File: src/rtl/exc_pkg.sv
// Shared types and constants for the exception-entry sequencer.
package exc_pkg;

    typedef enum logic [1:0] {
        StIdle,
        StRead,
        StWait,
        StLoad
    } exc_state_e;

    localparam logic [1:0] CAUSE_NONE     = 2'b00;
    localparam logic [1:0] CAUSE_OPCODE   = 2'b01;
    localparam logic [1:0] CAUSE_OVERFLOW = 2'b10;
    localparam logic [1:0] CAUSE_DIVZERO  = 2'b11;

    localparam logic [31:0] DEF_VEC_OPCODE   = 32'd253;
    localparam logic [31:0] DEF_VEC_OVERFLOW = 32'd254;
    localparam logic [31:0] DEF_VEC_DIVZERO  = 32'd255;

endpackage

File: src/rtl/exception_sequencer_if.sv
// Bundle between control/datapath and the exception sequencer.
interface exception_sequencer_if;

    logic        exc_opcode;
    logic        exc_overflow;
    logic        exc_divzero;
    logic [31:0] pc_in;
    logic [31:0] mem_data_in;
    logic [31:0] mem_addr;
    logic        mem_rd;
    logic [31:0] epc;
    logic [1:0]  cause;
    logic [31:0] pc_target;
    logic        ex_sel;
    logic        pc_write;
    logic        busy;

    modport slave (
        input  exc_opcode, exc_overflow, exc_divzero, pc_in, mem_data_in,
        output mem_addr, mem_rd, epc, cause, pc_target, ex_sel, pc_write, busy
    );

    modport master (
        output exc_opcode, exc_overflow, exc_divzero, pc_in, mem_data_in,
        input  mem_addr, mem_rd, epc, cause, pc_target, ex_sel, pc_write, busy
    );

endinterface

File: src/rtl/exc_priority_encoder.sv
// Maps the three exception flags to a cause code; opcode > overflow > divzero.
module exc_priority_encoder
    import exc_pkg::*;
(
    input  logic       opcode_i,
    input  logic       overflow_i,
    input  logic       divzero_i,
    output logic [1:0] cause_o,
    output logic       valid_o
);

    always_comb begin
        cause_o = CAUSE_NONE;
        if (opcode_i) begin
            cause_o = CAUSE_OPCODE;
        end else if (overflow_i) begin
            cause_o = CAUSE_OVERFLOW;
        end else if (divzero_i) begin
            cause_o = CAUSE_DIVZERO;
        end
    end

    assign valid_o = opcode_i | overflow_i | divzero_i;

endmodule

File: src/rtl/exception_sequencer.sv
// Exception-entry sequencer: saves EPC, fetches the handler byte from the vector
// address and drives the PC-source mux select and PC write for one cycle.
module exception_sequencer
    import exc_pkg::*;
#(
    parameter logic [31:0] VEC_OPCODE   = DEF_VEC_OPCODE,
    parameter logic [31:0] VEC_OVERFLOW = DEF_VEC_OVERFLOW,
    parameter logic [31:0] VEC_DIVZERO  = DEF_VEC_DIVZERO,
    parameter int unsigned MEM_WAIT     = 2
) (
    input logic                  clk,
    input logic                  reset,
    exception_sequencer_if.slave bus
);

    // MEM_WAIT must be >= 1; the counter holds MEM_WAIT-1 down to 0.
    localparam int unsigned   CntW    = (MEM_WAIT > 1) ? $clog2(MEM_WAIT) : 1;
    localparam logic [CntW-1:0] CntInit = CntW'(MEM_WAIT - 1);

    exc_state_e      state_q, state_d;
    logic [CntW-1:0] cnt_q, cnt_d;
    logic [31:0]     epc_q, epc_d;
    logic [1:0]      cause_q, cause_d;
    logic [31:0]     pc_target_q, pc_target_d;
    logic [31:0]     mem_addr_q, mem_addr_d;

    logic [1:0]  enc_cause;
    logic        enc_valid;
    logic [31:0] vec_addr;
    logic        unused_mem_hi;

    exc_priority_encoder u_prio (
        .opcode_i   (bus.exc_opcode),
        .overflow_i (bus.exc_overflow),
        .divzero_i  (bus.exc_divzero),
        .cause_o    (enc_cause),
        .valid_o    (enc_valid)
    );

    always_comb begin
        vec_addr = '0;
        unique case (enc_cause)
            CAUSE_OPCODE:   vec_addr = VEC_OPCODE;
            CAUSE_OVERFLOW: vec_addr = VEC_OVERFLOW;
            CAUSE_DIVZERO:  vec_addr = VEC_DIVZERO;
            default:        vec_addr = '0;
        endcase
    end

    always_comb begin
        state_d     = state_q;
        cnt_d       = cnt_q;
        epc_d       = epc_q;
        cause_d     = cause_q;
        pc_target_d = pc_target_q;
        mem_addr_d  = mem_addr_q;

        unique case (state_q)
            StIdle: begin
                // Flags are only looked at here; anything raised while busy is dropped.
                if (enc_valid) begin
                    cause_d    = enc_cause;
                    epc_d      = bus.pc_in - 32'd4;
                    mem_addr_d = vec_addr;
                    state_d    = StRead;
                end
            end
            StRead: begin
                cnt_d   = CntInit;
                state_d = StWait;
            end
            StWait: begin
                if (cnt_q == '0) begin
                    pc_target_d = {24'b0, bus.mem_data_in[7:0]};
                    state_d     = StLoad;
                end else begin
                    cnt_d = cnt_q - 1'b1;
                end
            end
            StLoad: begin
                state_d = StIdle;
            end
            default: begin
                state_d = StIdle;
            end
        endcase
    end

    always_ff @(posedge clk) begin
        if (reset) begin
            state_q     <= StIdle;
            cnt_q       <= '0;
            epc_q       <= '0;
            cause_q     <= CAUSE_NONE;
            pc_target_q <= '0;
            mem_addr_q  <= '0;
        end else begin
            state_q     <= state_d;
            cnt_q       <= cnt_d;
            epc_q       <= epc_d;
            cause_q     <= cause_d;
            pc_target_q <= pc_target_d;
            mem_addr_q  <= mem_addr_d;
        end
    end

    // Only the low byte of the vector entry is the handler address.
    assign unused_mem_hi = ^bus.mem_data_in[31:8];

    assign bus.mem_addr  = mem_addr_q;
    assign bus.mem_rd    = (state_q == StRead) || (state_q == StWait);
    assign bus.epc       = epc_q;
    assign bus.cause     = cause_q;
    assign bus.pc_target = pc_target_q;
    assign bus.ex_sel    = (state_q == StLoad);
    assign bus.pc_write  = (state_q == StLoad);
    assign bus.busy      = (state_q != StIdle);

endmodule

File: src/flat_wrapper.sv
// flat-port wrapper written by rule: the top's interface ports become plain ports
module exception_sequencer_flat import exc_pkg::*;
#(
    parameter logic [31:0] VEC_OPCODE   = DEF_VEC_OPCODE,
    parameter logic [31:0] VEC_OVERFLOW = DEF_VEC_OVERFLOW,
    parameter logic [31:0] VEC_DIVZERO  = DEF_VEC_DIVZERO,
    parameter int unsigned MEM_WAIT     = 2
)
  (clk, reset, bus_exc_opcode, bus_exc_overflow, bus_exc_divzero, bus_pc_in, bus_mem_data_in, bus_mem_addr, bus_mem_rd, bus_epc, bus_cause, bus_pc_target, bus_ex_sel, bus_pc_write, bus_busy);
  exception_sequencer_if bus_i ();
  input logic clk;
  input logic reset;
  input wire logic [$bits(bus_i.exc_opcode)-1:0] bus_exc_opcode;
  input wire logic [$bits(bus_i.exc_overflow)-1:0] bus_exc_overflow;
  input wire logic [$bits(bus_i.exc_divzero)-1:0] bus_exc_divzero;
  input wire logic [$bits(bus_i.pc_in)-1:0] bus_pc_in;
  input wire logic [$bits(bus_i.mem_data_in)-1:0] bus_mem_data_in;
  output wire logic [$bits(bus_i.mem_addr)-1:0] bus_mem_addr;
  output wire logic [$bits(bus_i.mem_rd)-1:0] bus_mem_rd;
  output wire logic [$bits(bus_i.epc)-1:0] bus_epc;
  output wire logic [$bits(bus_i.cause)-1:0] bus_cause;
  output wire logic [$bits(bus_i.pc_target)-1:0] bus_pc_target;
  output wire logic [$bits(bus_i.ex_sel)-1:0] bus_ex_sel;
  output wire logic [$bits(bus_i.pc_write)-1:0] bus_pc_write;
  output wire logic [$bits(bus_i.busy)-1:0] bus_busy;
  assign bus_i.exc_opcode = bus_exc_opcode;
  assign bus_i.exc_overflow = bus_exc_overflow;
  assign bus_i.exc_divzero = bus_exc_divzero;
  assign bus_i.pc_in = bus_pc_in;
  assign bus_i.mem_data_in = bus_mem_data_in;
  assign bus_mem_addr = bus_i.mem_addr;
  assign bus_mem_rd = bus_i.mem_rd;
  assign bus_epc = bus_i.epc;
  assign bus_cause = bus_i.cause;
  assign bus_pc_target = bus_i.pc_target;
  assign bus_ex_sel = bus_i.ex_sel;
  assign bus_pc_write = bus_i.pc_write;
  assign bus_busy = bus_i.busy;
  exception_sequencer #(.VEC_OPCODE(VEC_OPCODE), .VEC_OVERFLOW(VEC_OVERFLOW), .VEC_DIVZERO(VEC_DIVZERO), .MEM_WAIT(MEM_WAIT)) u_core (.clk(clk), .reset(reset), .bus(bus_i));
endmodule
File: config.mk
export PLATFORM = asap7
export DESIGN_NAME = exception_sequencer_flat
export DESIGN_NICKNAME = d
export VERILOG_FILES = /design/src/rtl/exc_pkg.sv /design/src/rtl/exception_sequencer_if.sv /design/src/rtl/exc_priority_encoder.sv /design/src/rtl/exception_sequencer.sv /design/src/flat_wrapper.sv
export SDC_FILE = /design/constraint.sdc
export NUM_CORES = 1
export LEC_CHECK = 0
export BUFFER_PORTS_ARGS = -buffer_cell BUFx2_ASAP7_75t_R
export CAP_MARGIN = 0
export CELL_PAD_IN_SITES_DETAIL_PLACEMENT = 0
export CELL_PAD_IN_SITES_GLOBAL_PLACEMENT = 1
export CORE_AREA = 1 1 10.5 13.1
export CORNER = BC
export DETAILED_ROUTE_END_ITERATION = 16
export DIE_AREA = 0 0 11.5 14.1
export PLACE_DENSITY = 0.87
export REMOVE_ABC_BUFFERS = 1
export SLEW_MARGIN = 20
export SYNTH_ARGS = -nofsm -noshare
export SYNTH_HDL_FRONTEND = slang
export SYNTH_SLANG_ARGS = --single-unit
File: constraint.sdc
# times in ps, capacitances in fF
create_clock -name clk -period 380 [get_ports clk]
set_input_delay 19 -clock clk [delete_from_list [all_inputs] [get_ports clk]]
set_output_delay 19 -clock clk [all_outputs]
set_load 2 [all_outputs]
File: asap7_excerpts/config.mk
# Some lines of asap7/config.mk
# A value set with ?= is a default, which the design's own settings replace.
export DONT_USE_CELLS          = *x1p*_ASAP7* *xp*_ASAP7*
export DONT_USE_CELLS          += SDF* ICG*
export PLACE_DENSITY ?= 0.60
export MIN_ROUTING_LAYER       ?= M2
export MIN_CLK_ROUTING_LAYER   ?= M4
export MAX_ROUTING_LAYER       ?= M7
File: asap7_excerpts/tech.lef
# Some lines of asap7/lef/asap7_tech_1x_201209.lef
LAYER M1
  TYPE ROUTING ;
  DIRECTION VERTICAL ;
  PITCH 0.036 ;
  WIDTH 0.018 ;
END M1
LAYER M2
  TYPE ROUTING ;
  DIRECTION HORIZONTAL ;
  WIDTH 0.018 ;
  PITCH 0.045 0.036 ;
END M2
LAYER M3
  TYPE ROUTING ;
  DIRECTION VERTICAL ;
  PITCH 0.036 ;
  WIDTH 0.018 ;
END M3
LAYER M4
  TYPE ROUTING ;
  DIRECTION HORIZONTAL ;
  PITCH 0.048 ;
  WIDTH 0.024 ;
END M4
LAYER M5
  TYPE ROUTING ;
  DIRECTION VERTICAL ;
  PITCH 0.048 ;
  WIDTH 0.024 ;
END M5
LAYER M6
  TYPE ROUTING ;
  DIRECTION HORIZONTAL ;
  PITCH 0.064 ;
  WIDTH 0.032 ;
END M6
LAYER M7
  TYPE ROUTING ;
  DIRECTION VERTICAL ;
  PITCH 0.064 ;
  WIDTH 0.032 ;
  TYPE ROUTING ;
  DIRECTION VERTICAL ;
END M7
# Some lines of asap7/lef/asap7sc7p5t_28_R_1x_220121a.lef
SITE asap7sc7p5t
  CLASS CORE ;
  SIZE 0.054 BY 0.270 ;
END asap7sc7p5t
File: asap7_excerpts/setRC.tcl
# Some lines of asap7/setRC.tcl
# Resistance in kohm and capacitance in fF, per um of wire. Final timing uses extracted values instead.
set_layer_rc -layer M2 -resistance 4.62311E-02 -capacitance 1.84542E-01
set_layer_rc -layer M3 -resistance 3.63251E-02 -capacitance 1.53955E-01
set_layer_rc -layer M4 -resistance 2.03083E-02 -capacitance 1.89434E-01
set_layer_rc -layer M5 -resistance 1.93005E-02 -capacitance 1.71593E-01
set_layer_rc -layer M6 -resistance 1.18619E-02 -capacitance 1.76146E-01
set_layer_rc -layer M7 -resistance 1.25311E-02 -capacitance 1.47030E-01
set_wire_rc -signal -resistance 3.23151E-02 -capacitance 1.73323E-01
set_wire_rc -clock -resistance 5.13971E-02 -capacitance 1.44549E-01
File: asap7_excerpts/cells.lib
/* An excerpt, not the whole library; the values are those that the flow read. Cells: for some kinds
   of gate, the type with the most instances after synthesis of run 1. It also covers part of the
   worst setup path after synthesis of run 1. Delay tables are given for some arcs of that path. Of
   an arc's conditions, only those that set its delay on the path are kept. All files have the units
   and conditions of the first. Other cells, attributes and tables are omitted. */
/* asap7/lib/NLDM/asap7sc7p5t_INVBUF_RVT_FF_nldm_220122.lib.gz */
library (asap7sc7p5t_INVBUF_RVT_FF_nldm_211120) {
  delay_model : table_lookup;
  capacitive_load_unit (1,ff);
  leakage_power_unit : "1pW";
  time_unit : "1ps";
  voltage_unit : "1V";
  input_threshold_pct_fall : 50;
  input_threshold_pct_rise : 50;
  nom_temperature : 0;
  nom_voltage : 0.77;
  output_threshold_pct_fall : 50;
  output_threshold_pct_rise : 50;
  slew_lower_threshold_pct_fall : 10;
  slew_lower_threshold_pct_rise : 10;
  slew_upper_threshold_pct_fall : 90;
  slew_upper_threshold_pct_rise : 90;
  operating_conditions (PVT_0P77V_0C) {
    process : 1;
    temperature : 0;
    voltage : 0.77;
  }
  cell (BUFx2_ASAP7_75t_R) {
    area : 0.0729;
    leakage_power () {
      value : 86.9786;
    }
    pin (Y) {
      direction : output;
      function : "A";
    }
    pin (A) {
      direction : input;
      capacitance : 0.577042;
      rise_capacitance : 0.577042;
      fall_capacitance : 0.576706;
    }
  }
  cell (INVx1_ASAP7_75t_R) {
    area : 0.04374;
    leakage_power () {
      value : 32.6162;
    }
    pin (Y) {
      direction : output;
      function : "!A";
    }
    pin (A) {
      direction : input;
      capacitance : 0.683716;
      rise_capacitance : 0.683678;
      fall_capacitance : 0.683716;
    }
  }
}
/* asap7/lib/NLDM/asap7sc7p5t_OA_RVT_FF_nldm_211120.lib.gz */
library (asap7sc7p5t_OA_RVT_FF_nldm_211120) {
  lu_table_template (delay_template_7x7_x1) {
    variable_1 : input_net_transition;
    variable_2 : total_output_net_capacitance;
  }
  cell (OA211x2_ASAP7_75t_R) {
    area : 0.11664;
    leakage_power () {
      value : 109.87;
    }
    pin (Y) {
      direction : output;
      function : "(A1 * B * C) + (A2 * B * C)";
    }
    pin (A1) {
      direction : input;
      capacitance : 0.541166;
      rise_capacitance : 0.536639;
      fall_capacitance : 0.541166;
    }
    pin (A2) {
      direction : input;
      capacitance : 0.570419;
      rise_capacitance : 0.570067;
      fall_capacitance : 0.570419;
    }
    pin (B) {
      direction : input;
      capacitance : 0.437017;
      rise_capacitance : 0.437017;
      fall_capacitance : 0.430291;
    }
    pin (C) {
      direction : input;
      capacitance : 0.447261;
      rise_capacitance : 0.447261;
      fall_capacitance : 0.439142;
    }
  }
  cell (OA21x2_ASAP7_75t_R) {
    area : 0.10206;
    pin (Y) {
      direction : output;
      function : "(A1 * B) + (A2 * B)";
      timing () {
        related_pin : "B";
        timing_sense : positive_unate;
        timing_type : combinational;
        when : "(A1 * !A2)";
        cell_rise (delay_template_7x7_x1) {
          index_1 ("5, 10, 20, 40, 80, 160, 320");
          index_2 ("1.44, 2.88, 5.76, 11.52, 23.04, 46.08, 92.16");
          values ( \
            "16.2206, 18.7715, 23.1502, 31.1067, 46.4611, 76.8978, 137.659", \
            "17.1387, 19.688, 24.067, 32.0298, 47.3849, 77.8255, 138.587", \
            "18.9316, 21.4773, 25.8598, 33.8223, 49.1643, 79.6105, 140.368", \
            "21.713, 24.3251, 28.7729, 36.8195, 52.1936, 82.6403, 143.418", \
            "25.7161, 28.3808, 32.8934, 40.9589, 56.4464, 86.9932, 147.727", \
            "31.0501, 33.8855, 38.5195, 46.6284, 62.1785, 92.6434, 153.608", \
            "37.5161, 40.666, 45.6937, 54.1401, 69.7116, 100.244, 161.192" \
          );
        }
      }
    }
    pin (A1) {
      direction : input;
      capacitance : 0.618357;
      rise_capacitance : 0.61012;
      fall_capacitance : 0.618357;
    }
    pin (A2) {
      direction : input;
      capacitance : 0.64849;
      rise_capacitance : 0.64849;
      fall_capacitance : 0.648421;
    }
    pin (B) {
      direction : input;
      capacitance : 0.636321;
      rise_capacitance : 0.636321;
      fall_capacitance : 0.629252;
    }
  }
}
/* asap7/lib/NLDM/asap7sc7p5t_SIMPLE_RVT_FF_nldm_211120.lib.gz */
library (asap7sc7p5t_SIMPLE_RVT_FF_nldm_250407) {
  lu_table_template (delay_template_7x7) {
    variable_1 : input_net_transition;
    variable_2 : total_output_net_capacitance;
  }
  cell (AND2x2_ASAP7_75t_R) {
    area : 0.08748;
    pin (Y) {
      direction : output;
      function : "(A * B)";
      timing () {
        related_pin : "A";
        timing_sense : positive_unate;
        timing_type : combinational;
        cell_rise (delay_template_7x7) {
          index_1 ("5, 10, 20, 40, 80, 160, 320");
          index_2 ("1.44, 2.88, 5.76, 11.52, 23.04, 46.08, 92.16");
          values ( \
            "14.6598, 17.17, 21.5001, 29.4075, 44.7369, 75.1888, 135.979", \
            "15.6383, 18.1461, 22.4705, 30.3905, 45.7243, 76.1816, 136.974", \
            "17.3846, 19.9057, 24.2429, 32.1739, 47.51, 77.9639, 138.773", \
            "19.8962, 22.4671, 26.8813, 34.9042, 50.2666, 80.7151, 141.524", \
            "23.2849, 25.939, 30.4172, 38.4643, 53.8928, 84.4278, 145.21", \
            "27.1954, 30.0272, 34.6335, 42.7842, 58.2199, 88.7112, 149.591", \
            "30.6448, 33.8535, 38.8418, 47.1981, 62.8445, 93.355, 154.276" \
          );
        }
      }
    }
    pin (A) {
      direction : input;
      capacitance : 0.565527;
      rise_capacitance : 0.565527;
      fall_capacitance : 0.554236;
    }
    pin (B) {
      direction : input;
      capacitance : 0.577011;
      rise_capacitance : 0.576139;
      fall_capacitance : 0.577011;
    }
  }
}
/* asap7/lib/NLDM/asap7sc7p5t_SEQ_RVT_FF_nldm_220123.lib */
library (asap7sc7p5t_SEQ_RVT_FF_nldm_220123) {
  lu_table_template (delay_template_7x7) {
    variable_1 : input_net_transition;
    variable_2 : total_output_net_capacitance;
  }
  cell (DFFHQNx1_ASAP7_75t_R) {
    area : 0.2916;
    leakage_power () {
      value : 150.698;
    }
    pin (QN) {
      direction : output;
      function : "IQN";
      timing () {
        related_pin : "CLK";
        timing_sense : non_unate;
        timing_type : rising_edge;
        cell_rise (delay_template_7x7) {
          index_1 ("5, 10, 20, 40, 80, 160, 320");
          index_2 ("0.72, 1.44, 2.88, 5.76, 11.52, 23.04, 46.08");
          values ( \
            "33.7549, 37.0862, 42.5329, 51.6495, 67.6078, 98.0141, 158.312", \
            "35.3278, 38.6193, 44.0722, 53.2093, 69.1807, 99.5755, 159.863", \
            "37.8917, 41.225, 46.6707, 55.7888, 71.7458, 102.15, 162.447", \
            "41.5975, 44.9369, 50.3807, 59.4977, 75.4545, 105.863, 166.15", \
            "46.4214, 49.7606, 55.2055, 64.3239, 80.2705, 110.691, 170.977", \
            "52.6827, 56.0193, 61.4665, 70.5944, 86.5556, 116.977, 177.287", \
            "60.1412, 63.481, 68.9239, 78.0464, 94.0076, 124.42, 184.711" \
          );
        }
      }
    }
    pin (CLK) {
      direction : input;
      capacitance : 0.52201;
      rise_capacitance : 0.517449;
      fall_capacitance : 0.52201;
    }
    pin (D) {
      direction : input;
      capacitance : 0.62135;
      rise_capacitance : 0.62135;
      fall_capacitance : 0.619256;
    }
    ff (IQN,IQNN) {
      clocked_on : "CLK";
      next_state : "!D";
    }
  }
}
Yosys cells after proc, flatten, opt, wreduce, memory -nomap -nowiden
Cells that the tools add are included.
{ "totals": {"register_bits": 77, "wordCells": 35} }
{ "classes": {"addsub": 2, "n_eq_ne": 8, "n_mux": 9, "n_bitwise": 3, "reduce_logical": 7} }
{ "ops": {"columns": ["operator", "count"], "rows": [
  ["$sub A32 B3 Y32 const B", 1],
  ["$pmux W8 S3", 1],
  ["$mux W2", 5],
  ["$eq A2 B2 Y1 const B", 4],
  ["$pmux W2 S4", 1],
  ["$reduce_and A2 Y1", 3],
  ["$eq A2 B1 Y1 const B", 2],
  ["$reduce_bool A2 Y1", 2],
  ["$logic_not A2 Y1", 1],
  ["$ne A2 B1 Y1 const B", 1],
  ["$ne A2 B2 Y1 const B", 1],
  ["$or A1 B1 Y1", 2],
  ["$pmux W1 S2", 1],
  ["$logic_or A1 B1 Y1", 1],
  ["$mux W1", 1],
  ["$not A1 Y1", 1],
  ["$sub A1 B1 Y1 const B", 1]
]} }

Longest topological paths before layout
Gate-level depths: netlist of run 1.
{ "logic_depth": {"ltp_word": 5, "ltp_mapped": 7, "ltp_nobuf": 5} }

Hierarchy
From an unflattened synthesis of run 1, not the netlist that was laid out.
{ "hier_totals": {"hier_cells": 342, "area_unflattened_um2": 39.949} }
{ "by_module_without_submodules": {"columns": ["mod", "instances", "cells_per_inst", "area_per_inst_um2", "seq_area_each_um2"], "rows": [
  ["exception_sequencer", 1, 337, 39.570, 13.414],
  ["exc_priority_encoder", 1, 5, 0.379, 0.000]
]} }

Worst setup path before layout of run 1
No wires, ideal clock.
{ "synth_path": {"path_kind": "register to register", "from": "reg u_core.state_q[0]", "to": "reg u_core.epc_q[17], in the netlist u_core.bus.epc[17]", "setup_time_ps": 15.1, "arrival_time_ps": 172.8, "required_time_ps": 364.9, "path_slack_ps": 192.1, "stages_incl_launch_ff": 8, "n_path_buf": 3, "period_less_slack_ps": 187.9, "path_cell_list": "DFFHQNx1 BUFx2 AND2x2 OA21x2 BUFx2 BUFx2 OA21x2 OA21x2"} }
{ "synth_between": {"elab_chain_len": 2} }
{ "synth_lines": {"columns": ["element", "line_no", "text"], "rows": [
  ["start: declaration", "exception_sequencer.sv:20", "exc_state_e state_q, state_d;"],
  ["start signal: assignment", "exception_sequencer.sv:91", "state_q <= StIdle;"],
  ["start signal: assignment", "exception_sequencer.sv:98", "state_q <= state_d;"],
  ["$logic_not A2 Y1", "exception_sequencer.sv:58", "unique case (state_q)"],
  ["$reduce_and A2 Y1 (no line)", null, null],
  ["end signal: assignment", "exception_sequencer.sv:100", "epc_q <= epc_d;"],
  ["end: declaration", "exception_sequencer.sv:22", "logic [31:0] epc_q, epc_d;"]
]} }
No other way between the ends.
A chain may end at the register's enable or synchronous reset.

Final worst setup path of run 1
{ "layout_path": {"from": "reg u_core.state_q[0]", "to": "reg u_core.epc_q[21], in the netlist u_core.bus.epc[21]"} }
Same word-level chain as after synthesis.

The excerpt's cells in the synthesized netlist of run 1
{ "synth_cell_usage": {"columns": ["lib_cell", "count", "total_area_um2"], "rows": [
  ["BUFx2", 71, 5.176],
  ["INVx1", 49, 2.143],
  ["DFFHQNx1", 46, 13.414],
  ["OA211x2", 16, 1.866],
  ["OA21x2", 16, 1.633],
  ["AND2x2", 6, 0.525],
  ["types not in the excerpt (22)", 130, 14.740],
  ["all cells", 334, 39.497]
]} }

Cell delays on the worst setup path before layout of run 1
No wires, ideal clock.
{ "synth_path_start": {"path_kind": "register to register", "launch_clock_arrival_ps": 0.0} }
{ "synth_arcs": {"columns": ["lib_cell", "arc", "edge_in_out", "in_slew_ps", "output_load_fF", "cell_delay_ps"], "rows": [
  ["DFFHQNx1", "CLK to QN", "rise to rise", 0.0, 0.58, 31.5],
  ["BUFx2", "A to Y", "rise to rise", 11.7, 4.61, 19.6],
  ["AND2x2", "A to Y", "rise to rise", 16.7, 5.18, 22.8],
  ["OA21x2", "B to Y", "rise to rise", 19.7, 0.58, 17.3],
  ["BUFx2", "A to Y", "rise to rise", 6.4, 7.40, 21.9],
  ["BUFx2", "A to Y", "rise to rise", 24.8, 6.93, 26.0],
  ["OA21x2", "A2 to Y", "rise to rise", 23.7, 0.64, 18.6],
  ["OA21x2", "B to Y", "rise to rise", 6.6, 0.62, 15.1]
]} }
{ "synth_path_end": {"arrival_time_ps": 172.8, "required_time_ps": 364.9, "path_slack_ps": 192.1} }

==> results of run 1 <==
-- cell usage in the layout (no fill, tap or decap) --
master | netlist | routed
DFFHQNx1 | 46 | 46
BUFx4 | 0 | 5
AOI21x1 | 9 | 9
NAND2x1 | 14 | 14
OR5x1 | 4 | 4
AO221x1 | 2 | 2
AOI211x1 | 7 | 7
OR2x2 | 4 | 4
XNOR2x1 | 1 | 1
AO21x1 | 11 | 11
OR4x1 | 15 | 15
BUFx4f | 1 | 1
AOI221x1 | 4 | 4
NOR2x1 | 4 | 4
OR3x1 | 16 | 16
OAI21x1 | 13 | 13
BUFx2 | 71 | 121
INVx3 | 0 | 1
NAND3x1 | 1 | 1
XOR2x2 | 8 | 8
MAJx2 | 1 | 1
OA211x2 | 16 | 16
AND2x2 | 6 | 6
XNOR2x2 | 4 | 4
TIELOx1 | 1 | 48
AND3x1 | 7 | 7
INVx1 | 49 | 49
OR3x2 | 1 | 1
OA21x2 | 16 | 16
BUFx3 | 0 | 1
-- state kept, by name (all words and copies together), names as in the netlist --
name,count
u_core.bus.epc,32
u_core.bus.mem_addr,3
u_core.bus.pc_target,8
u_core.cnt_q,1
u_core.state_q,2
-- report_power, final --
part | total [mW] | switching [mW] | internal (mW)
combinational | 0.320 | 0.170 | 0.150
sequential | 0.290 | 0.0268 | 0.263
clock | 0.0988 | 0.0593 | 0.0395
-- cells by family after synthesis --
logic type / count (synthesis) / synth area share
xor+xnor: 13 / 0.0532
other cells: 1 / 0.00111
compound gates: 78 / 0.237
simple gates: 72 / 0.170
flops: 46 / 0.340
fa+ha+maj: 1 / 0.00332
buf+inv: 123 / 0.196
-- metal layers --
layer,GRT usage,vias to the layer above
M5,0.0395,0
M1,-,1212
M6,0,0
M3,0.123,183
M4,0.0264,95
M7,0,-
M2,0.122,1541
-- layout make-up --
class                           count  area (um^2)
Clock buffer                        6        0.627
Clock inverter                      1       0.0729
Fill cell                         616         64.1
Inverter                           49         2.14
Multi-Input combinational cell    164         18.3
Sequential cell                    46         13.4
Tap cell                           88         2.57
Tie cell                           48         2.10
Timing Repair Buffer              122         8.91
-- metrics by stage --
stage               instances  total power [mW]   util  setup WS (ps)  hold WS (ps)
finish                    524             0.709  0.429            161          3.80
global route              524             0.739  0.429            153          2.17
CTS                       523             0.717  0.428            162        0.0313
detailed placement        494             0.616  0.408            147          38.7
global placement          494             0.614  0.408            148          39.3
floorplan                 307             0.511      -            180          13.7
-- worst max-delay path: cells and delay by family (launching register included) --
| family | cells | cell delay, ps |
|---|---|---|
| compound gates | 3 | 81 |
| flops | 1 | 53 |
| buf+inv | 1 | 38 |
| simple gates | 1 | 26 |
-- worst min path at each step --
stage,from,endpoint,depth (start not counted)
floorplan,reset,u_core.state_q[0],1
global placement,bus_pc_in[20],u_core.bus.epc[20],3
detailed placement,bus_pc_in[20],u_core.bus.epc[20],3
CTS,bus_pc_in[27],u_core.bus.epc[27],3
global route,bus_pc_in[5],u_core.bus.epc[5],4
finish,bus_pc_in[5],u_core.bus.epc[5],4
-- synthesized netlist by cell type --
master,instances,area share
AOI211x1,7,0.031
AND2x2,6,0.013
NAND3x1,1,0.0041
NAND2x1,14,0.031
AO221x1,2,0.0074
OR2x2,4,0.0089
XNOR2x1,1,0.0044
OA21x2,16,0.041
OR5x1,4,0.012
MAJx2,1,0.0033
OA211x2,16,0.047
OAI21x1,13,0.038
AND3x1,7,0.016
TIELOx1,1,0.0011
BUFx6f,2,0.0074
AOI221x1,4,0.021
XOR2x2,8,0.032
AOI21x1,9,0.027
BUFx2,71,0.13
XNOR2x2,4,0.016
INVx1,49,0.054
OR3x2,1,0.0026
BUFx4f,1,0.0030
OR3x1,16,0.035
OR4x1,15,0.039
AO21x1,11,0.024
NOR2x1,4,0.0089
DFFHQNx1,46,0.34
==> results by group, run 1 <==
Status
  – Status: finished, final reports clean

Timing
  – Slew of the pin with the lowest slew margin: 145 ps
  – Unrepaired setup endpoints after global routing: no
  – Number of setup violations in the final report: 0
  – Setup total negative slack: 0 ps
  – Fin crit share: 0.577
  – Maximum operating frequency: 4.56 GHz
  – Max Slew Vio Count: 0
  – Fin. Hold Viols: 0
  – Tightest slew margin relative to the limit: 0.548
  – Worst-case clock skew: 2.66 ps
  – Tmin final: 219 ps

Clock tree
  – Clock-pin slew on the worst setup and hold paths: 20 ps
  – Total clock buffers created by CTS: 5
  – Total number of clock tree sinks: 46
  – Buffer depth of the longest clock path: 2
  – Buffer type at the clock tree root: BUFx4
  – Number of resized instances in the post-cts repair step: 0
  – Cts-stage hold buffer count: 22
  – Clock H-tree levels: 2
  – Clock insertion delay at the later pin of the skew report: 43 ps
  – Post-CTS setup buffer count: 0
  – CTS tree: built

Layout
  – Area overhead of the layout relative to synthesis: 21.9%
  – Design area: 48.1 um^2
  – Net total in the final layout: 505
  – Fraction of final layout cells sized beyond drive strength 1: 0.424
  – Count of antenna diodes in the layout: 0

Setup path
  – CP Data Arrival Time: 251 ps
  – Worst setup startpoint: u_core.state_q[0]
  – Depth of the most critical reg-to-reg path: 5
  – Reg-to-Reg End: u_core.bus.epc[21]
  – Critical Path End Type: flip-flop
  – Cells traversed along the worst timing path: AND2x2 -> OAI21x1 -> BUFx3 -> AO21x1 -> AOI21x1
  – Endpoint of the worst setup timing path: u_core.bus.epc[21]
  – Register-to-register path setup slack: 161 ps
  – Crit-path slowest cell: DFFHQNx1
  – Category of the most critical setup path: reg2reg
  – Longest individual stage delay on the worst path: 53 ps
  – Critical path required time: 411 ps
  – Largest fanout on the critical path: 22
  – Launch point of the worst reg-to-reg path: u_core.state_q[0]
  – Worst Setup Start Kind: flip-flop

Logic synthesis
  – Synth cell types: 28
  – Combined area of all synthesized cells: 39.5 um^2
  – Gate count of the mapped netlist: 334
  – Number of register bits inferred by synthesis: 46
  – Synthesis Warnings: 1
  – Syn_area_per_cell: 0.118 um^2
  – Seq/Total Area, Yosys: 0.340

Power
  – Peak ir drop on the vdd network: 4.19 mV
  – Leakage power summed over all cells: 25.3 nW
  – Power density of the placed cells: 14700 nW/um^2

Floorplanning
  – Die boundary width: 11.5 um
  – Core area: 112 um^2
  – Starting density of the core: 0.352
  – Placement row count: 44
  – Area of the die: 162 um^2
  – I/O pin count: 171
  – Die Span Y: 14.1 um

Placed design
  – Detailed placement HPWL: 650 um
  – Cell area after placement: 45.8 um^2
  – Routability Congestion: 0.547
  – I/O Buffers: 98

Run
  – Max Cap Viol: 0

GRT
  – Vias in the first global route: 3045
  – Overflow left after global routing: 0
  – GR Util All Layers: 0.0631
  – First-pass GRT wire length: 1330 um
  – Maximum number of pins on one net before global-route repair: 38

Drt
  – Starting DRT DRC Count: 61
  – Length of routed wiring on M2: 295 um
  – Routed wirelength normalized by instance count: 1.61 um
  – M4 wirelength from detailed routing: 82 um
  – DRT Wirelength: 846 um
  – First drt pass iteration count: 4
  – Via Count: 3031
  – Count of nets left with antenna violations after detail routing: 0
  – Top Metal Used: M5
  – Number of vias per cell: 5.78
  – Amount of wire on M3 after detailed routing: 386 um
  – DRC violation count after routing: 0

Worst hold path
  – Hold/Removal Path Class: in2reg
Power figures use the tool's default switching activity.
==> inputs of run 2 (changes only) <==
- CORE_AREA: 1 1 10.5 13.1 -> 1 1 10.8 13.4
- DIE_AREA: 0 0 11.5 14.1 -> 0 0 11.8 14.4
- PLACE_DENSITY: 0.87 -> 0.83
- clock period: 380 -> 215 ps (I/O delays scaled with it)
==> run 2 against run 1 <==
Compared with the run above: sequential power rose by 76%; sequential share of layout area fell by 1.7 points; final cell count rose by 7.6%; clock power rose by 78%; clock-buffer cell count did not move; die area rose by 4.8%; global-route usage rose by 0.099 points; combinational power rose by 90%; worst hold slack got worse by 2.3 ps; clock skew fell by 0.23 ps; register-to-register slack got worse by 140 ps; core utilization rose by 0.21 points.
==> results by group, run 2 (synthesized netlist as in run 1, its figures left out) <==
Run
  – Max Cap Viol: 0 (unchanged)

Timing
  – Unrepaired setup endpoints after global routing: no (unchanged)
  – Max Slew Vio Count: 0 (unchanged)
  – Tmin final: 190 ps (was 219 ps)
  – Worst-case clock skew: 2.42 ps (was 2.66 ps)
  – Final worst slack: 25.3 ps (was 161 ps)
  – Slew of the pin with the lowest slew margin: 110 ps (was 145 ps)
  – Fin crit share: 0.882 (was 0.577)
  – Tightest slew margin relative to the limit: 0.656 (was 0.548)
  – Maximum operating frequency: 5.27 GHz (was 4.56 GHz)
  – Number of setup violations in the final report: 0 (unchanged)
  – Setup total negative slack: 0 ps (unchanged)
  – Fin. Hold Viols: 0 (unchanged)

GRT
  – Vias in the first global route: 3198 (was 3045)
  – Maximum number of pins on one net before global-route repair: 25 (was 38)
  – GR Util All Layers: 0.0640 (was 0.0631)
  – Overflow left after global routing: 0 (unchanged)
  – First-pass GRT wire length: 1420 um (was 1330 um)

Layout
  – Count of antenna diodes in the layout: 0 (unchanged)
  – Commonest non-fill, non-tap cells in the layout: 149 x BUFx2, 49 x INVx1, 48 x TIELOx1, 46 x DFFHQNx1 (was 121 x BUFx2, 49 x INVx1, 48 x TIELOx1, 46 x DFFHQNx1)
  – Net total in the final layout: 543 (was 505)
  – Area overhead of the layout relative to synthesis: 29.6% (was 21.9%)
  – Fraction of final layout cells sized beyond drive strength 1: 0.470 (was 0.424)
  – Max reg flops: 32 (unchanged)
  – Most frequent standard cell in the layout excluding fill and tap cells: BUFx2 (unchanged)
  – Fill count: 666 (was 616)

Clock tree
  – Buffer depth of the longest clock path: 2 (unchanged)
  – Number of resized instances in the post-cts repair step: 0 (unchanged)
  – Total number of clock tree sinks: 46 (unchanged)
  – Buffer type at the clock tree root: BUFx4 (unchanged)
  – Clock H-tree levels: 2 (unchanged)
  – Clock insertion delay at the later pin of the skew report: 43 ps (about the same)
  – Post-CTS setup buffer count: 0 (unchanged)
  – Clock-pin slew on the worst setup and hold paths: 19 ps (was 20 ps)
  – CTS tree: built (unchanged)
  – Total clock buffers created by CTS: 5 (unchanged)
  – Cts-stage hold buffer count: 50 (was 22)

Drt
  – Number of vias per cell: 5.60 (was 5.78)
  – DRT Wirelength: 892 um (was 846 um)
  – Routed wirelength normalized by instance count: 1.58 um (was 1.61 um)
  – Count of nets left with antenna violations after detail routing: 0 (unchanged)
  – Via Count: 3157 (was 3031)
  – Starting DRT DRC Count: 70 (was 61)
  – DRC violation count after routing: 0 (unchanged)
  – First drt pass iteration count: 2 (was 4)

Setup path
  – Worst Setup Start Kind: flip-flop (unchanged)
  – Category of the most critical setup path: reg2reg (unchanged)
  – Register-to-register path setup slack: 25 ps (was 161 ps)
  – Critical Path End Type: flip-flop (unchanged)
  – CP Data Arrival Time: 227 ps (was 251 ps)
  – Critical path required time: 252 ps (was 411 ps)
  – Largest fanout on the critical path: 16 (was 22)

Floorplanning
  – Core area: 119 um^2 (was 112 um^2)
  – Placement row count: 45 (was 44)
  – Area of the die: 170 um^2 (was 162 um^2)
  – Die Span Y: 14.4 um (was 14.1 um)
  – Die boundary width: 11.8 um (was 11.5 um)
  – Starting density of the core: 0.333 (was 0.352)
  – I/O pin count: 171 (unchanged)

Placed design
  – Worst-case setup slack after placement: 20.0 ps (was 147 ps)
  – Routability Congestion: 0.552 (was 0.547)
  – Detailed placement HPWL: 685 um (was 650 um)
  – I/O Buffers: 98 (unchanged)

Status
  – Status: finished, final reports clean (unchanged)

Power
  – Power density of the placed cells: 25300 nW/um^2 (was 14700 nW/um^2)
  – Peak ir drop on the vdd network: 5.72 mV (was 4.19 mV)
  – Leakage power summed over all cells: 27.5 nW (was 25.3 nW)

Worst hold path
  – Hold/Removal Path Class: in2reg (unchanged)
## run 2: cell count changes in the layout (fill, tap and decap cells not counted), sizes merged
cell,previous run,this run
BUF,128,166
## run 2: path summary, 6_finish.rpt
path | start | depth (start not counted) | end
max reg2reg | u_core.state_q[1] | 6 | u_core.bus.epc[20]
min | reset | 3 | u_core.bus.epc[4]
min reg2reg | u_core.bus.epc[13] | 1 | u_core.bus.epc[13]
max | u_core.state_q[1] | 6 | u_core.bus.epc[20]
## run 2: per-layer routing
metal	part of all wire	vias up	track usage	wire [um]
M1	-	1288	-	-
M2	0.34	1574	0.117	300
M3	0.47	210	0.129	417
M4	0.12	85	0.0354	105
M5	0.077	0	0.0320	69
M6	0	0	0	0
M7	0	-	0	0
## run 2: cell type report
type / count / area (um^2) / area share
flip-flops and latches: 46 / 13.4 / 0.262
multi-input cells: 164 / 18.3 / 0.358
inverters: 49 / 2.14 / 0.0419
repair buffers: 160 / 11.9 / 0.232
clock inverters: 1 / 0.0729 / 0.00142
tie cells: 48 / 2.10 / 0.0410
clock buffers: 6 / 0.627 / 0.0123
well taps: 90 / 2.62 / 0.0513
## run 2: worst max-delay path: stages (launching register included)
cell	delay (ps)
DFFHQNx1	48
AND2x2	27
OA21x2	27
BUFx6f	25
AND2x2	20
AOI221x1	11
BUFx2	17
## run 2: where the power goes
group          switching, mW  internal (mW)  leakage, nW  total, mW
registers             0.0438          0.465         7.39      0.509
logic                  0.314          0.293         19.6      0.607
clock network          0.107         0.0699        0.516      0.176
total                  0.464          0.828         27.5       1.29
## run 2: stage by stage
| step | utilization | hold WS, ps | power (mW) | std cells | instance area (um^2) |
|---|---|---|---|---|---|
| 3_5_place_dp | 0.394 | 31.4 | 1.11 | 506 | 46.8 |
| 5_1_grt | 0.431 | 1.14 | 1.35 | 564 | 51.2 |
| 3_3_place_gp | 0.394 | 31.7 | 1.11 | 506 | 46.8 |
| 6_report | 0.431 | 1.50 | 1.29 | 564 | 51.2 |
| 4_1_cts | 0.430 | 0.168 | 1.30 | 563 | 51.1 |
| 2_1_floorplan | - | 5.48 | 0.902 | 307 | 36.0 |
==> inputs of run 3 (changes only) <==
- CAP_MARGIN: 0 -> 20
- clock period: 215 -> 210 ps (I/O delays scaled with it)
==> run 3 against run 2 <==
Compared with the run above: final cell count grew 0.71%; clock skew is essentially flat; global-route usage is essentially flat; routed wire length grew 1.5%; clock-buffer cell count is the same; critical endpoint unchanged; largest power group unchanged.
==> results by group, run 3 (synthesized netlist as in run 1, its figures left out) <==
Timing
  – Unrepaired setup endpoints after global routing: no (unchanged)
  – Slew of the pin with the lowest slew margin: 109 ps (was 110 ps)
  – Maximum operating frequency: 5.16 GHz (was 5.27 GHz)
  – Final worst slack: 16.3 ps (was 25.3 ps)
  – Number of setup violations in the final report: 0 (unchanged)
  – Fin crit share: 0.922 (was 0.882)
  – Max Slew Vio Count: 0 (unchanged)
  – Setup total negative slack: 0 ps (unchanged)
  – Worst-case clock skew: 2.39 ps (was 2.42 ps)
  – Tightest slew margin relative to the limit: 0.659 (was 0.656)
  – Tmin final: 194 ps (was 190 ps)
  – Fin. Hold Viols: 0 (unchanged)

Placed design
  – Worst-case setup slack after placement: 15.4 ps (was 20.0 ps)
  – Routability Congestion: 0.549 (was 0.552)
  – Detailed placement HPWL: 682 um (was 685 um)
  – I/O Buffers: 98 (unchanged)

Floorplanning
  – Die Span Y: 14.4 um (unchanged)
  – I/O pin count: 171 (unchanged)
  – Placement row count: 45 (unchanged)
  – Starting density of the core: 0.333 (unchanged)
  – Die boundary width: 11.8 um (unchanged)
  – Core area: 119 um^2 (unchanged)
  – Area of the die: 170 um^2 (unchanged)

Clock tree
  – Buffer type at the clock tree root: BUFx4 (unchanged)
  – Clock-pin slew on the worst setup and hold paths: 19 ps (about the same)
  – Clock insertion delay at the later pin of the skew report: 43 ps (about the same)
  – Post-CTS setup buffer count: 0 (unchanged)
  – Buffer depth of the longest clock path: 2 (unchanged)
  – CTS tree: built (unchanged)
  – Number of resized instances in the post-cts repair step: 0 (unchanged)
  – Cts-stage hold buffer count: 52 (was 50)
  – Total number of clock tree sinks: 46 (unchanged)
  – Total clock buffers created by CTS: 5 (unchanged)
  – Clock H-tree levels: 2 (unchanged)

Setup path
  – Category of the most critical setup path: reg2reg (unchanged)
  – Endpoint of the worst setup timing path: u_core.bus.epc[20] (unchanged)
  – Worst setup startpoint: u_core.state_q[1] (unchanged)
  – Worst Setup Start Kind: flip-flop (unchanged)
  – Critical Path End Type: flip-flop (unchanged)
  – Register-to-register path setup slack: 16 ps (was 25 ps)
  – CP Data Arrival Time: 231 ps (was 227 ps)
  – Critical path required time: 248 ps (was 252 ps)
  – Largest fanout on the critical path: 23 (was 16)
  – Launch point of the worst reg-to-reg path: u_core.state_q[1] (unchanged)
  – Depth of the most critical reg-to-reg path: 6 (unchanged)
  – Reg-to-Reg End: u_core.bus.epc[20] (unchanged)

GRT
  – GR M3 Demand/Resource: 0.129 (about the same)
  – Top Usage Layer GRT: M3 (unchanged)
  – Maximum number of pins on one net before global-route repair: 25 (unchanged)
  – First-pass GRT wire length: 1420 um (about the same)
  – Vias in the first global route: 3226 (was 3198)
  – Overflow left after global routing: 0 (unchanged)
  – GR Util All Layers: 0.0644 (was 0.0640)
  – Global Route M2 Usage: 0.117 (about the same)
  – GRT M4 Usage: 0.0351 (was 0.0354)

Layout
  – Count of antenna diodes in the layout: 0 (unchanged)
  – Area of the multi-input gates: 18.3 um^2 (unchanged)
  – Total area of sequential cells: 13.4 um^2 (unchanged)
  – Fill count: 632 (was 666)
  – Most frequent standard cell in the layout excluding fill and tap cells: BUFx2 (unchanged)
  – Net total in the final layout: 547 (was 543)
  – Area overhead of the layout relative to synthesis: 30.5% (was 29.6%)
  – Max reg flops: 32 (unchanged)
  – Final Util: 0.434 (was 0.431)
  – Fraction of final layout cells sized beyond drive strength 1: 0.475 (was 0.470)
  – Commonest non-fill, non-tap cells in the layout: 153 x BUFx2, 49 x INVx1, 48 x TIELOx1, 46 x DFFHQNx1 (was 149 x BUFx2, 49 x INVx1, 48 x TIELOx1, 46 x DFFHQNx1)

Drt
  – Starting DRT DRC Count: 75 (was 70)
  – Count of nets left with antenna violations after detail routing: 0 (unchanged)
  – Number of vias per cell: 5.52 (was 5.60)
  – Routed wirelength normalized by instance count: 1.59 um (was 1.58 um)
  – DRT Wirelength: 905 um (was 892 um)
  – First drt pass iteration count: 3 (was 2)
  – Via Count: 3138 (was 3157)
  – DRC violation count after routing: 0 (unchanged)

Power
  – Peak ir drop on the vdd network: 5.85 mV (was 5.72 mV)
  – Leakage power summed over all cells: 27.8 nW (was 27.5 nW)
  – Power density of the placed cells: 25800 nW/um^2 (was 25300 nW/um^2)

Run
  – Max Cap Viol: 0 (unchanged)

Status
  – Status: finished, final reports clean (unchanged)

Worst hold path
  – Hold/Removal Path Class: in2reg (unchanged)
run 3: cell count changes in the layout (fill, tap and decap cells not counted):
cell	change
BUFx3	-1
BUFx2	+4
BUFx6f	+1
run 3: worst min path at each step:
| stage | start | endpoint | slack, ps | depth (start not counted) |
|---|---|---|---|---|
| 2_1_floorplan | reset | u_core.state_q[0] | 5 | 1 |
| 3_5_place_dp | bus_pc_in[20] | u_core.bus.epc[20] | 32 | 3 |
| 3_3_place_gp | bus_pc_in[20] | u_core.bus.epc[20] | 32 | 3 |
| 4_1_cts | reset | u_core.state_q[0] | 0.2 | 3 |
| 5_1_grt | bus_pc_in[25] | u_core.bus.epc[25] | 0.7 | 4 |
| 6_report | reset | u_core.bus.epc[4] | 1 | 3 |
run 3: metal layers:
metal,up-vias,wire length (um),share of wire
M7,-,0,0
M6,0,0,0
M5,0,76,0.084
M4,87,98,0.11
M3,188,420,0.46
M2,1567,308,0.34
M1,1296,-,-
run 3: critical path, cell delays in order (launching register included):
cell	delay [ps]
DFFHQNx1	41
AND2x2	24
OA21x2	37
BUFx6f	30
AND2x2	19
AOI221x1	10
BUFx2	17
run 3: through the flow:
step | power [mW] | std cells | hold slack, ps | instance area, um^2
3_5_place_dp | 1.14 | 506 | 31.7 | 46.8
5_1_grt | 1.38 | 568 | 0.673 | 51.5
3_3_place_gp | 1.14 | 506 | 31.5 | 46.8
4_1_cts | 1.34 | 565 | 0.171 | 51.3
2_1_floorplan | 0.924 | 307 | 5.23 | 36.0
6_report | 1.33 | 568 | 1.17 | 51.5
run 3: final cells by class:
cell class | count | area share
inverter | 49 | 0.0416
sequential | 46 | 0.260
multi-input combinational | 164 | 0.355
clock inverter | 1 | 0.00141
tie | 48 | 0.0407
clock buffer | 6 | 0.0122
timing repair buffer | 164 | 0.237
tap | 90 | 0.0509
run 3: report_power, final:
group          switching, mW  internal [mW]  total, mW
clock network          0.111         0.0715      0.183
registers             0.0435          0.477      0.520
logic                  0.324          0.304      0.628
